File: src/rtl/weight_ram_loader_pkg.sv
// Shared definitions for the weight RAM write-side loader: FSM state
// encoding and the floor-log2 helper also used by the weight RAM to size
// its address bus.
package weight_ram_loader_pkg;

  // Fixed 2-bit state codes, kept as named constants so that other blocks
  // (e.g. debug taps) can decode the state without the enum type.
  localparam logic [1:0] ST_IDLE  = 2'd0;
  localparam logic [1:0] ST_FILL  = 2'd1;
  localparam logic [1:0] ST_WRITE = 2'd2;
  localparam logic [1:0] ST_DONE  = 2'd3;

  typedef enum logic [1:0] {
    IDLE  = ST_IDLE,
    FILL  = ST_FILL,
    WRITE = ST_WRITE,
    DONE  = ST_DONE
  } state_t;

  // floor(log2(value)); returns 0 for value <= 1.
  function automatic int flog2(input int value);
    int result;
    int rem;
    result = 32'sd0;
    rem    = value;
    while (rem > 32'sd1) begin
      rem    = rem >>> 32'sd1;
      result = result + 32'sd1;
    end
    return result;
  endfunction

endpackage

File: src/rtl/weight_ram_loader_if.sv
// Word stream plus RAM write port of the weight loader.
// slave  : the loader (consumes words, drives the RAM write port)
// master : the environment (word source and weight RAM)
interface weight_ram_loader_if #(
  parameter int NROW     = 16,
  parameter int NCOL     = 16,
  parameter int BITWIDTH = 18
) ();
  import weight_ram_loader_pkg::*;

  localparam int ADDR_BITWIDTH = flog2(NCOL);

  logic [BITWIDTH-1:0]      wordIn;
  logic                     wordValid;
  logic                     wordReady;
  logic [ADDR_BITWIDTH-1:0] addressIn;
  logic [BITWIDTH*NROW-1:0] rowIn;
  logic                     writeEn;

  modport slave (
    input  wordIn,
    input  wordValid,
    output wordReady,
    output addressIn,
    output rowIn,
    output writeEn
  );

  modport master (
    output wordIn,
    output wordValid,
    input  wordReady,
    input  addressIn,
    input  rowIn,
    input  writeEn
  );

endinterface

File: src/rtl/weight_ram_loader_row_packer.sv
// Row assembly for the weight loader: a word counter and a row register
// into which each accepted word is inserted at its slot. The row is not
// cleared between rows; every slot is rewritten before the row is used.
module weight_row_packer
  import weight_ram_loader_pkg::*;
#(
  parameter int NROW     = 16,
  parameter int BITWIDTH = 18
) (
  input  logic                     clk,
  input  logic                     reset,
  input  logic                     clear,
  input  logic                     load,
  input  logic [BITWIDTH-1:0]      word,
  output logic [BITWIDTH*NROW-1:0] row,
  output logic                     full
);

  localparam int              CNT_W     = flog2(NROW) + 32'sd1;
  localparam logic [CNT_W-1:0] LAST_SLOT = CNT_W'(NROW - 32'sd1);

  logic [CNT_W-1:0]         count_r;
  logic [BITWIDTH*NROW-1:0] row_r;

  // Word counter: cleared at the start of every row, advanced per accepted word.
  always_ff @(posedge clk) begin
    if (reset) begin
      count_r <= '0;
    end else if (clear) begin
      count_r <= '0;
    end else if (load) begin
      count_r <= count_r + CNT_W'(1'b1);
    end else begin
      count_r <= count_r;
    end
  end

  // Row register: store the accepted word verbatim in slot count_r.
  always_ff @(posedge clk) begin
    if (reset) begin
      row_r <= '0;
    end else if (load) begin
      row_r[int'(count_r)*BITWIDTH +: BITWIDTH] <= word;
    end else begin
      row_r <= row_r;
    end
  end

  assign row = row_r;
  // High while the next accepted word lands in the last slot of the row.
  assign full = (count_r == LAST_SLOT);

endmodule

File: src/rtl/weight_ram_loader.sv
// Write-side sequencer for the weight RAM. Packs NROW incoming words into
// one row, writes it to the next column address for one cycle and repeats
// for all NCOL columns, then pulses done. All outputs are registered so
// the RAM (capturing on negedge) sees them stable half a cycle early.
module weight_ram_loader
  import weight_ram_loader_pkg::*;
#(
  parameter int NROW     = 16,
  parameter int NCOL     = 16,
  parameter int BITWIDTH = 18
) (
  input  logic                      clk,
  input  logic                      reset,
  input  logic                      start,
  weight_ram_loader_if.slave        bus,
  output logic                      busy,
  output logic                      done
);

  localparam int                       ADDR_BITWIDTH = flog2(NCOL);
  localparam logic [ADDR_BITWIDTH-1:0] LAST_COL      = ADDR_BITWIDTH'(NCOL - 32'sd1);

  state_t                   state_r;
  state_t                   state_next;
  logic [ADDR_BITWIDTH-1:0] col_r;
  logic                     word_ready_r;
  logic                     write_en_r;
  logic                     busy_r;
  logic                     done_r;

  logic                     handshake_s;
  logic                     pk_load_s;
  logic                     pk_clear_s;
  logic                     pk_full_s;
  logic [BITWIDTH*NROW-1:0] pk_row_s;
  logic                     col_clear_s;
  logic                     col_inc_s;

  // wordReady is registered and high only in FILL, so it doubles as the
  // "in FILL" qualifier for the handshake.
  assign handshake_s = bus.wordValid && word_ready_r;

  weight_row_packer #(
    .NROW     (NROW),
    .BITWIDTH (BITWIDTH)
  ) u_packer (
    .clk   (clk),
    .reset (reset),
    .clear (pk_clear_s),
    .load  (pk_load_s),
    .word  (bus.wordIn),
    .row   (pk_row_s),
    .full  (pk_full_s)
  );

  // State register.
  always_ff @(posedge clk) begin
    if (reset) begin
      state_r <= IDLE;
    end else begin
      state_r <= state_next;
    end
  end

  // Next-state logic and counter control strobes.
  always_comb begin
    state_next  = state_r;
    pk_load_s   = 1'b0;
    pk_clear_s  = 1'b0;
    col_clear_s = 1'b0;
    col_inc_s   = 1'b0;
    case (state_r)
      IDLE: begin
        if (start) begin
          state_next  = FILL;
          pk_clear_s  = 1'b1;
          col_clear_s = 1'b1;
        end else begin
          state_next = IDLE;
        end
      end
      FILL: begin
        pk_load_s = handshake_s;
        if (handshake_s && pk_full_s) begin
          state_next = WRITE;
        end else begin
          state_next = FILL;
        end
      end
      WRITE: begin
        if (col_r == LAST_COL) begin
          state_next = DONE;
        end else begin
          state_next = FILL;
          col_inc_s  = 1'b1;
          pk_clear_s = 1'b1;
        end
      end
      DONE: begin
        state_next = IDLE;
      end
      default: begin
        state_next = IDLE;
      end
    endcase
  end

  // Column counter: doubles as the registered RAM address; it is never
  // advanced past the last column, so it holds through DONE.
  always_ff @(posedge clk) begin
    if (reset) begin
      col_r <= '0;
    end else if (col_clear_s) begin
      col_r <= '0;
    end else if (col_inc_s) begin
      col_r <= col_r + ADDR_BITWIDTH'(1'b1);
    end else begin
      col_r <= col_r;
    end
  end

  // Registered status/strobe outputs decoded from the state being entered,
  // so each is valid for exactly the cycles the FSM spends in that state.
  always_ff @(posedge clk) begin
    if (reset) begin
      word_ready_r <= 1'b0;
      write_en_r   <= 1'b0;
      busy_r       <= 1'b0;
      done_r       <= 1'b0;
    end else begin
      word_ready_r <= (state_next == FILL);
      write_en_r   <= (state_next == WRITE);
      busy_r       <= (state_next != IDLE);
      done_r       <= (state_next == DONE);
    end
  end

  assign bus.wordReady = word_ready_r;
  assign bus.writeEn   = write_en_r;
  assign bus.addressIn = col_r;
  assign bus.rowIn     = pk_row_s;
  assign busy          = busy_r;
  assign done          = done_r;

endmodule

File: src/flat_wrapper.sv
// flat-port wrapper written by rule: the top's interface ports become plain ports
module weight_ram_loader_flat import weight_ram_loader_pkg::*;
#(
  parameter int NROW     = 16,
  parameter int NCOL     = 16,
  parameter int BITWIDTH = 18
)
  (clk, reset, start, busy, done, bus_wordIn, bus_wordValid, bus_wordReady, bus_addressIn, bus_rowIn, bus_writeEn);
  weight_ram_loader_if #(.NROW(NROW), .NCOL(NCOL), .BITWIDTH(BITWIDTH)) bus_i ();
  input  logic clk;
  input  logic reset;
  input  logic start;
  output logic busy;
  output logic done;
  input wire logic [$bits(bus_i.wordIn)-1:0] bus_wordIn;
  input wire logic [$bits(bus_i.wordValid)-1:0] bus_wordValid;
  output wire logic [$bits(bus_i.wordReady)-1:0] bus_wordReady;
  output wire logic [$bits(bus_i.addressIn)-1:0] bus_addressIn;
  output wire logic [$bits(bus_i.rowIn)-1:0] bus_rowIn;
  output wire logic [$bits(bus_i.writeEn)-1:0] bus_writeEn;
  assign bus_i.wordIn = bus_wordIn;
  assign bus_i.wordValid = bus_wordValid;
  assign bus_wordReady = bus_i.wordReady;
  assign bus_addressIn = bus_i.addressIn;
  assign bus_rowIn = bus_i.rowIn;
  assign bus_writeEn = bus_i.writeEn;
  weight_ram_loader #(.NROW(NROW), .NCOL(NCOL), .BITWIDTH(BITWIDTH)) u_core (.clk(clk), .reset(reset), .start(start), .bus(bus_i), .busy(busy), .done(done));
endmodule
File: config.mk
export PLATFORM = ihp-sg13g2
export DESIGN_NAME = weight_ram_loader_flat
export DESIGN_NICKNAME = d
export VERILOG_FILES = /design/src/rtl/weight_ram_loader_pkg.sv /design/src/rtl/weight_ram_loader_if.sv /design/src/rtl/weight_ram_loader_row_packer.sv /design/src/rtl/weight_ram_loader.sv /design/src/flat_wrapper.sv
export SDC_FILE = /design/constraint.sdc
export NUM_CORES = 1
export LEC_CHECK = 0
export BUFFER_PORTS_ARGS = -buffer_cell sg13g2_buf_2
export CORE_UTILIZATION = 55
export DETAILED_ROUTE_END_ITERATION = 12
export PLACE_DENSITY_LB_ADDON = 0.3
export REMOVE_ABC_BUFFERS = 1
export SYNTH_ARGS = -nofsm -noshare
export SYNTH_HDL_FRONTEND = slang
export SYNTH_SLANG_ARGS = --single-unit
File: constraint.sdc
create_clock -name clk -period 2.6 [get_ports clk]
set_input_delay 0.13 -clock clk [delete_from_list [all_inputs] [get_ports clk]]
set_output_delay 0.13 -clock clk [all_outputs]
set_load 0.05 [all_outputs]
==> metrics.yaml, run 1 <==
hold_path_class: "in -> reg"
slew_headroom: 0.723
wirelength_um: 69400
fill_cells: 2198
fp.dieH_um: 253
routabilityCongestion: 0.581
synth_top_area_share: 0.568
coreArea_mm2: 0.0468
cts_sinks: 303
dp_hpwl_um: 54600
syn_to_final_growth_pct: 25.6
power_mw: 10.4
ys_seq_area_frac: 0.568
die_area_mm2: 0.0640
setup_viol: 0
grt_util_all_layers: 0.139
clock.fmax_mhz: 457
cts-root-buf: "buf_8"
power-per-cell-area_mw_per_mm2: 318
r2r_slack_ps: 410
tap_cells: 0
syn-instance-count: 1548
avgViaCountPerCell: 5.89
diodes: 0
clockBufferDepth: 3
grt_max_degree: 9
cts_buffers: 47
start_util: 0.557
fanout_violations: 0
wl_metal4_um: 3790
io_pins: 318
netlist_top_cells_count: "dfrbpq_1, nor2_1, nand2_1"
ys_warn_count: 1
post-route-period-util: 0.841
fin_nets: 2252
top_layer: "Metal5"
cts_resized: 0
die_x_um: 253
ys_seq_elements: 303
cp.required_ps: 2780
drt-pass1-iter-count: 4
worst_slew_pin_slew_ps: 694
finalHoldViolations: 0
worstSetupStartpointType: "flop"
final_antenna_net_count: 0
syn_avg_cell_area_um2: 16.9
rows: 57
status: "finished clean"
overflow: 0
synth_most_common_cell: "dfrbpq_1"
drc_errors: 0
maxSlewViolCount: 0
drt_iter0_drc: 978
metal3_length_um: 32000
grt_pass1_vias: 13000
crit_fanout: 8
min_period_ps: 2190
crit_type: "reg -> reg"
final.setup.tns_ps: 0
dr_total_vias: 13100
worstHoldStart: "bus_wordIn[10]"
fin_util: 0.700
cts.clk_slew.worst_paths_ps: 30
hold_end: "u_core.u_packer.row[10]"
synth_area_leaders: "dfrbpq_1, o21ai_1, nor2_1, nand2_1, a21oi_1"
grt_pass1_wl_um: 101000
cts_tree: "built"
portBuffers: 317
r2r-end: "u_core.u_packer.row[224]"
antenna_found_initial: 0
timing.critical_path.arrival_ps: 2370
post_cts.repair.setup_buffers: 0
synth_largest_area_cell: "dfrbpq_1"
clk_latency_ps: 310
ctsHoldBuffers: 0
drive_gt1_frac: 0.189
htree_num_levels: 3
final.setup_skew_ps: 11.3
wl_metal2_um: 33400
rr_worst_depth: 9
r2r_start: "u_core.u_packer.count_r[1]"
synth_cell_type_count: 37
rsz0062_at_grt: "false"
post_drt_wl_per_cell_um: 31.1
p_leak_nw: 1070
holdPathStages: 3
synth_area_mm2: 0.0261
worstSetupEndpointType: "flop"
irDropWorstVdd_mv: 6.39
drv_cap: 0
ys.flop_type: "dfrbpq_1"
[report_power, final]
group          switching, mW  internal (mW)
Sequential           0.00339           6.33
Combinational          0.188         0.0461
Clock                   1.37           2.48
[sequential cells by signal, summed over array words and instances, names as in the netlist]
signal / cells
u_core.bus.addressIn: 4
u_core.bus.wordReady: 1
u_core.bus.writeEn: 1
u_core.busy: 1
u_core.done: 1
u_core.state_r: 2
u_core.u_packer.count_r: 5
u_core.u_packer.row: 288
[kinds of logic (layout without fill, tap and decap cells)]
kind of cell,after synthesis,count (layout),share of synthesized area
AO/OA/AOI/OAI,395,395,0.148
XOR/XNOR,6,6,0.00334
buffers and inverters,173,554,0.0674
flip-flops,303,303,0.568
multiplexers,15,15,0.0104
other,1,303,0.000278
AND/OR/NAND/NOR,655,655,0.202
[layer usage]
layer / GRT usage / vias to the layer above
Metal2: 0.333 / 6148
Metal3: 0.225 / 505
Metal1: - / 6485
Metal5: 0 / -
Metal4: 0.00797 / 11
[worst max-delay path by stage]
stage,to,from,slack [ps],cells past startpoint
2_1_floorplan,u_core.u_packer.row[214],reset,200,3
3_3_place_gp,u_core.u_packer.row[224],u_core.u_packer.count_r[1],570,9
3_5_place_dp,u_core.u_packer.row[224],u_core.u_packer.count_r[1],540,9
4_1_cts,u_core.u_packer.row[224],u_core.u_packer.count_r[1],520,9
5_1_grt,u_core.u_packer.row[224],u_core.u_packer.count_r[1],320,9
6_report,u_core.u_packer.row[224],u_core.u_packer.count_r[1],410,9
[critical path: stages (launching register included)]
cell and delay (ps):
dfrbpq_1 240, buf_1 200, buf_1 210, buf_1 190, nor2b_1 140, mux2_1 130
nor2_1 50, a22oi_1 500, buf_2 300, a21oi_1 90
[area by class of cell]
cell class              count  area [um^2]  area share
repair buffers            489         4150       0.126
clock buffers              49         2030      0.0618
multi-input cells        1071         9500       0.290
tie cells                 303         2200      0.0670
clock inverters             1         5.44    0.000166
inverters                  15         83.5     0.00254
flip-flops and latches    303        14800       0.452
[per-stage QoR]
stage	area (um^2)	setup slack (ps)	hold slack [ps]	std cells
floorplan	26600	200	183	1692
global placement	30800	566	277	2181
detailed placement	30800	537	287	2181
CTS	32800	524	7.73	2231
global route	32800	323	0.881	2231
finish	32800	414	38.5	2231
[layout by cell type, fill, tap and decap left out, types with 9 or more instances in the layout]
cell type    n
buf_2      321
dfrbpq_1   303
tiehi      303
nor2_1     231
nand2_1    195
o21ai_1    186
buf_1      167
a21oi_1    144
nor3_1      67
nand3_1     50
buf_16      40
a21oi_2     36
and2_1      26
nor2b_1     20
nand2b_1    16
a22oi_1     16
inv_1       15
mux2_1      15
or2_1       15
buf_8       10
nor2_2       9
Power figures use the tool's default switching activity.
==> inputs of run 2 (changes only) <==
clock period = 2.2 ns   (was 2.6 ns; I/O delays follow)
==> run 2 against run 1 <==
Net effect: worst hold slack lost 11 ps; via count grew 0.56%; worst setup slack lost 280 ps; wire length shrank 0.77%; largest cell class unchanged.
==> metrics.yaml, run 2 (synthesis gave the netlist of run 1 again) <==
dr_total_vias: 13200  # was 13,100
final_cells: 2253  # was 2,231
irDropWorstVdd_mv: 13.1  # was 6.39 mV
post-route-period-util: 0.937  # was 0.841
portBuffers: 317  # unchanged
wirelength_um: 68800  # was 69,400 um
grt_util_all_layers: 0.138  # was 0.139
largest_register_ffs: 288  # unchanged
cts_resized: 0  # unchanged
fanout_violations: 0  # unchanged
syn_to_final_growth_pct: 26.5  # was 25.6%
start_util: 0.557  # unchanged
ctsHoldBuffers: 1  # was 0
clock.fmax_mhz: 485  # was 457 MHz
grt_max_degree: 9  # unchanged
dp.cells: 2202  # was 2,181
grt_pass1_vias: 13200  # was 13,000
fp.dieH_um: 253  # unchanged
dp_hpwl_um: 54600  # about the same
drc_errors: 0  # unchanged
final.setup_skew_ps: 21.2  # was 11.3 ps
drt_iter0_drc: 992  # was 978
maxSlewViolCount: 0  # unchanged
crit_type: "reg -> reg"  # unchanged
avgViaCountPerCell: 5.87  # was 5.89
grt_pass1_wl_um: 102000  # was 101,000 um
final_common_cell: "buf_2"  # unchanged
worstSetupStartpointType: "flop"  # unchanged
clk_latency_ps: 320  # was 310 ps
layout_common_cells: "buf_2, dfrbpq_1, tiehi"  # unchanged
cts_buffers: 47  # unchanged
power-per-cell-area_mw_per_mm2: 373  # was 318 mW/mm^2
worstSetupEndpointType: "flop"  # unchanged
cts_sinks: 303  # unchanged
crit_fanout: 8  # unchanged
post_cts.repair.setup_buffers: 0  # unchanged
routabilityCongestion: 0.586  # was 0.581
hold_path_class: "in -> reg"  # unchanged
antenna_found_initial: 0  # unchanged
coreArea_mm2: 0.0468  # unchanged
clockBufferDepth: 3  # unchanged
drive_gt1_frac: 0.193  # was 0.189
rsz0062_at_grt: "false"  # unchanged
slew_headroom: 0.782  # was 0.723
post_drt_wl_per_cell_um: 30.5  # was 31.1 um
status: "finished clean"  # unchanged
rows: 57  # unchanged
tap_cells: 0  # unchanged
timing.critical_path.arrival_ps: 2240  # was 2370 ps
cts.clk_slew.worst_paths_ps: 30  # about the same
cp.required_ps: 2380  # was 2780 ps
fin_nets: 2274  # was 2,252
finalHoldViolations: 0  # unchanged
min_period_ps: 2060  # was 2190 ps
cts_tree: "built"  # unchanged
overflow: 0  # unchanged
drv_cap: 0  # unchanged
htree_num_levels: 3  # unchanged
diodes: 0  # unchanged
setup_viol: 0  # unchanged
drt-pass1-iter-count: 7  # was 4
cts-root-buf: "buf_8"  # unchanged
io_pins: 318  # unchanged
worst_hold_slack_ps: 27.1  # was 38.5 ps
die_x_um: 253  # unchanged
p_leak_nw: 1060  # was 1070 nW
worst_slew_pin_slew_ps: 546  # was 694 ps
final_antenna_net_count: 0  # unchanged
die_area_mm2: 0.0640  # unchanged
==> run 2: worst max-delay path, stage by stage (launching register included) <==
cell	delay [ps]
dfrbpq_1	230
buf_2	160
buf_1	160
nor2b_1	130
buf_1	150
nor2b_1	100
a221oi_1	220
mux2_1	380
buf_2	230
nor2_1	70
nor2_1	80
==> run 2: final timing paths <==
| check | cells after the start | slack [ps] | start | endpoint |
|---|---|---|---|---|
| max | 10 | 140 | u_core.u_packer.count_r[0] | u_core.u_packer.row[255] |
| min | 3 | 30 | bus_wordIn[16] | u_core.u_packer.row[16] |
| max reg2reg | 10 | 140 | u_core.u_packer.count_r[0] | u_core.u_packer.row[255] |
| min reg2reg | 2 | 290 | u_core.u_packer.row[173] | u_core.u_packer.row[173] |
==> run 2: final cells by class <==
| type | instances | area [um^2] |
|---|---|---|
| multi-input cells | 1071 | 9500 |
| tie cells | 303 | 2200 |
| inverters | 15 | 83.5 |
| fillers | 2180 | 13800 |
| clock buffers | 49 | 2030 |
| clock inverters | 1 | 5.44 |
| repair buffers | 511 | 4370 |
| flip-flops and latches | 303 | 14800 |
==> run 2: stage by stage <==
stage	setup TNS (ps)	total power [mW]	cell area, um^2	utilization	setup WS, ps
floorplan	-1720	7.68	26600	-	-180
global placement	0	7.80	31000	0.661	326
detailed placement	0	7.80	31000	0.661	279
CTS	0	12.3	33000	0.705	244
global route	0	12.5	33000	0.705	45.9
finish	0	12.3	33000	0.705	139
==> run 2: routing by layer <==
| metal | routed length (um) | share of wire | global-route usage | up-vias |
|---|---|---|---|---|
| Metal4 | 3580 | 0.052 | 0.00648 | 14 |
| Metal3 | 32100 | 0.47 | 0.228 | 497 |
| Metal5 | 49 | 0.00071 | 0 | - |
| Metal2 | 33100 | 0.48 | 0.330 | 6192 |
| Metal1 | - | - | - | 6520 |
==> run 2: power breakdown <==
| group | switching [mW] | internal (mW) |
|---|---|---|
| clock network | 1.62 | 2.93 |
| registers | 0.00428 | 7.48 |
| logic | 0.222 | 0.0557 |
| total | 1.85 | 10.5 |
==> inputs of run 3 (changes only) <==
CORE_MARGIN = 22   (was not set)
==> run 3 against run 2 <==
Net effect: clock power hardly changed; critical path depth is 1 lower; worst setup slack better by 62 ps; sequential share of layout area hardly changed; combinational power hardly changed; wire length is 0.70% higher; flip-flop and latch count stayed put; critical path type unchanged; largest cell class unchanged.
==> metrics.yaml, run 3 (synthesis gave the netlist of run 1 again) <==
io_pins: 318  # unchanged
cts_sinks: 303  # unchanged
htree_num_levels: 3  # unchanged
hold_path_class: "in -> reg"  # unchanged
die_x_um: 262  # was 253 um
cp.required_ps: 2360  # was 2380 ps
clock.fmax_mhz: 500  # was 485 MHz
min_period_ps: 2000  # was 2060 ps
post-route-period-util: 0.909  # was 0.937
slew_headroom: 0.767  # was 0.782
avgViaCountPerCell: 5.85  # was 5.87
post_drt_wl_per_cell_um: 30.8  # was 30.5 um
fin_area_mm2: 0.0330  # about the same
cts_buffers: 47  # unchanged
cts_resized: 0  # unchanged
power_frac_comb: 0.023  # about the same
final_common_cell: "buf_2"  # unchanged
swShare: 0.148  # was 0.150
p_sw_mw: 1.81  # was 1.85 mW
portBuffers: 317  # unchanged
final_cells: 2247  # was 2,253
overflow: 0  # unchanged
placedInstanceArea_mm2: 0.0310  # about the same
drive_gt1_frac: 0.197  # was 0.193
p_seq_frac: 0.609  # was 0.608
clockBufferDepth: 3  # unchanged
pwr-share-clk: 0.368  # was 0.370
grt_pass1_wl_um: 100000  # was 102,000 um
rows: 57  # unchanged
post_cts.repair.setup_buffers: 0  # unchanged
cts.clk_slew.worst_paths_ps: 30  # about the same
drv_cap: 0  # unchanged
dp.cells: 2194  # was 2,202
drc_errors: 0  # unchanged
syn_to_final_growth_pct: 26.5  # about the same
start_util: 0.557  # unchanged
cts_tree: "built"  # unchanged
diodes: 0  # unchanged
clk_latency_ps: 310  # was 320 ps
worst-path-buf-inv: 4  # unchanged
power.internal_mw: 10.5  # about the same
cp_slowest_stage_delay_ps: 300  # was 380 ps
dr_total_vias: 13100  # was 13,200
cts-root-buf: "buf_8"  # unchanged
setup_viol: 0  # unchanged
wirelength_um: 69300  # was 68,800 um
crit_slowest_cell: "nand2_1"  # was mux2_1
fin_nets: 2268  # was 2,274
fanout_violations: 0  # unchanged
irDropWorstVdd_mv: 17.3  # was 13.1 mV
crit_type: "reg -> reg"  # unchanged
coreArea_mm2: 0.0468  # unchanged
worst_slew_pin_slew_ps: 583  # was 546 ps
rsz0062_at_grt: "false"  # unchanged
final.setup_skew_ps: 14.5  # was 21.2 ps
worstSetupEndpointType: "flop"  # unchanged
routabilityCongestion: 0.613  # was 0.586
antenna_found_initial: 0  # unchanged
drt_iter0_drc: 857  # was 992
cp_cell_sequence: "buf_1 > buf_1 > nor2_1 > nand2_1 > nor2_1 > buf_2 > buf_1 > nor2_1 > nor3_1"  # was buf_2 > buf_1 > nor2b_1 > buf_1 > nor2b_1 > a221oi_1 > mux2_1 > buf_2 > nor2_1 > nor2_1
cpLargestDelayFamily: "simple AND/OR/NAND/NOR gates"  # was buffers and inverters
grt_max_degree: 9  # unchanged
power-per-cell-area_mw_per_mm2: 372  # was 373 mW/mm^2
largest_register_ffs: 288  # unchanged
layout_common_cells: "buf_2, dfrbpq_1, tiehi"  # unchanged
die_area_mm2: 0.0686  # was 0.0640 mm^2
status: "finished clean"  # unchanged
final_antenna_net_count: 0  # unchanged
grt_util_all_layers: 0.129  # was 0.138
finalHoldViolations: 0  # unchanged
drt-pass1-iter-count: 5  # was 7
timing.critical_path.arrival_ps: 2160  # was 2240 ps
maxSlewViolCount: 0  # unchanged
tap_cells: 0  # unchanged
final.setup.tns_ps: 0  # unchanged
fp.dieH_um: 262  # was 253 um
p_leak_nw: 1070  # was 1060 nW
dp_hpwl_um: 55800  # was 54,600 um
fill_cells: 2182  # was 2,180
crit_fanout: 8  # unchanged
worstSetupStartpointType: "flop"  # unchanged
grt_pass1_vias: 12900  # was 13,200
## run 3: changes by cell type in the layout (fill, tap and decap cells not counted)
cell and delta:
buf_1 -16, buf_2 +7, dlygate4sd3_1 +2, buf_8 +1
## run 3: metal layers
layer / routed length, um / global-route usage
Metal2: 33700 / 0.309
Metal3: 31800 / 0.210
Metal4: 3790 / 0.00811
Metal5: 16 / 0
## run 3: area by class of cell
class                      instances  area, um^2  share of cell area
clock buffer                      49        2030              0.0613
clock inverter                     1        5.44            0.000165
inverter                          15        83.5             0.00253
multi-input combinational       1071        9500               0.288
sequential                       303       14800               0.449
tie                              303        2200              0.0666
timing repair buffer             505        4370               0.132
## run 3: power groups by stage
stage                     Clock, mW  Sequential [mW]  Combinational [mW]
final                          4.52             7.48               0.280
after global routing           4.70             7.48               0.307
after CTS                      4.53             7.48               0.264
after detailed placement          0             7.54               0.260
after global placement            0             7.54               0.257
after floorplan                   0             7.56               0.118
## run 3: worst paths after layout
check	end	depth (start not counted)	slack (ps)	from
max	u_core.u_packer.row[27]	9	200	u_core.u_packer.count_r[1]
min	u_core.u_packer.row[16]	3	30	bus_wordIn[16]
max reg2reg	u_core.u_packer.row[27]	9	200	u_core.u_packer.count_r[1]
min reg2reg	u_core.u_packer.row[77]	2	290	u_core.u_packer.row[77]
## run 3: repair_timing
action	CTS	global route
hold buffers	3	0
hold endpoints to repair	4	0
endpoints found under the setup margin	0	0
## run 3: worst min-delay path: stages
cell	delay, ps
buf_2	90
nand2_1	40
a21oi_1	50
## run 3: stage by stage
step                      utilization  power, mW  worst slack (ps)  hold WS (ps)
after floorplan                     -       7.68              -180           163
final                           0.705       12.3               201          31.3
after global routing            0.705       12.5              55.6          2.70
after CTS                       0.705       12.3               202          4.03
after detailed placement        0.661       7.80               243           280
after global placement          0.661       7.80               313           275
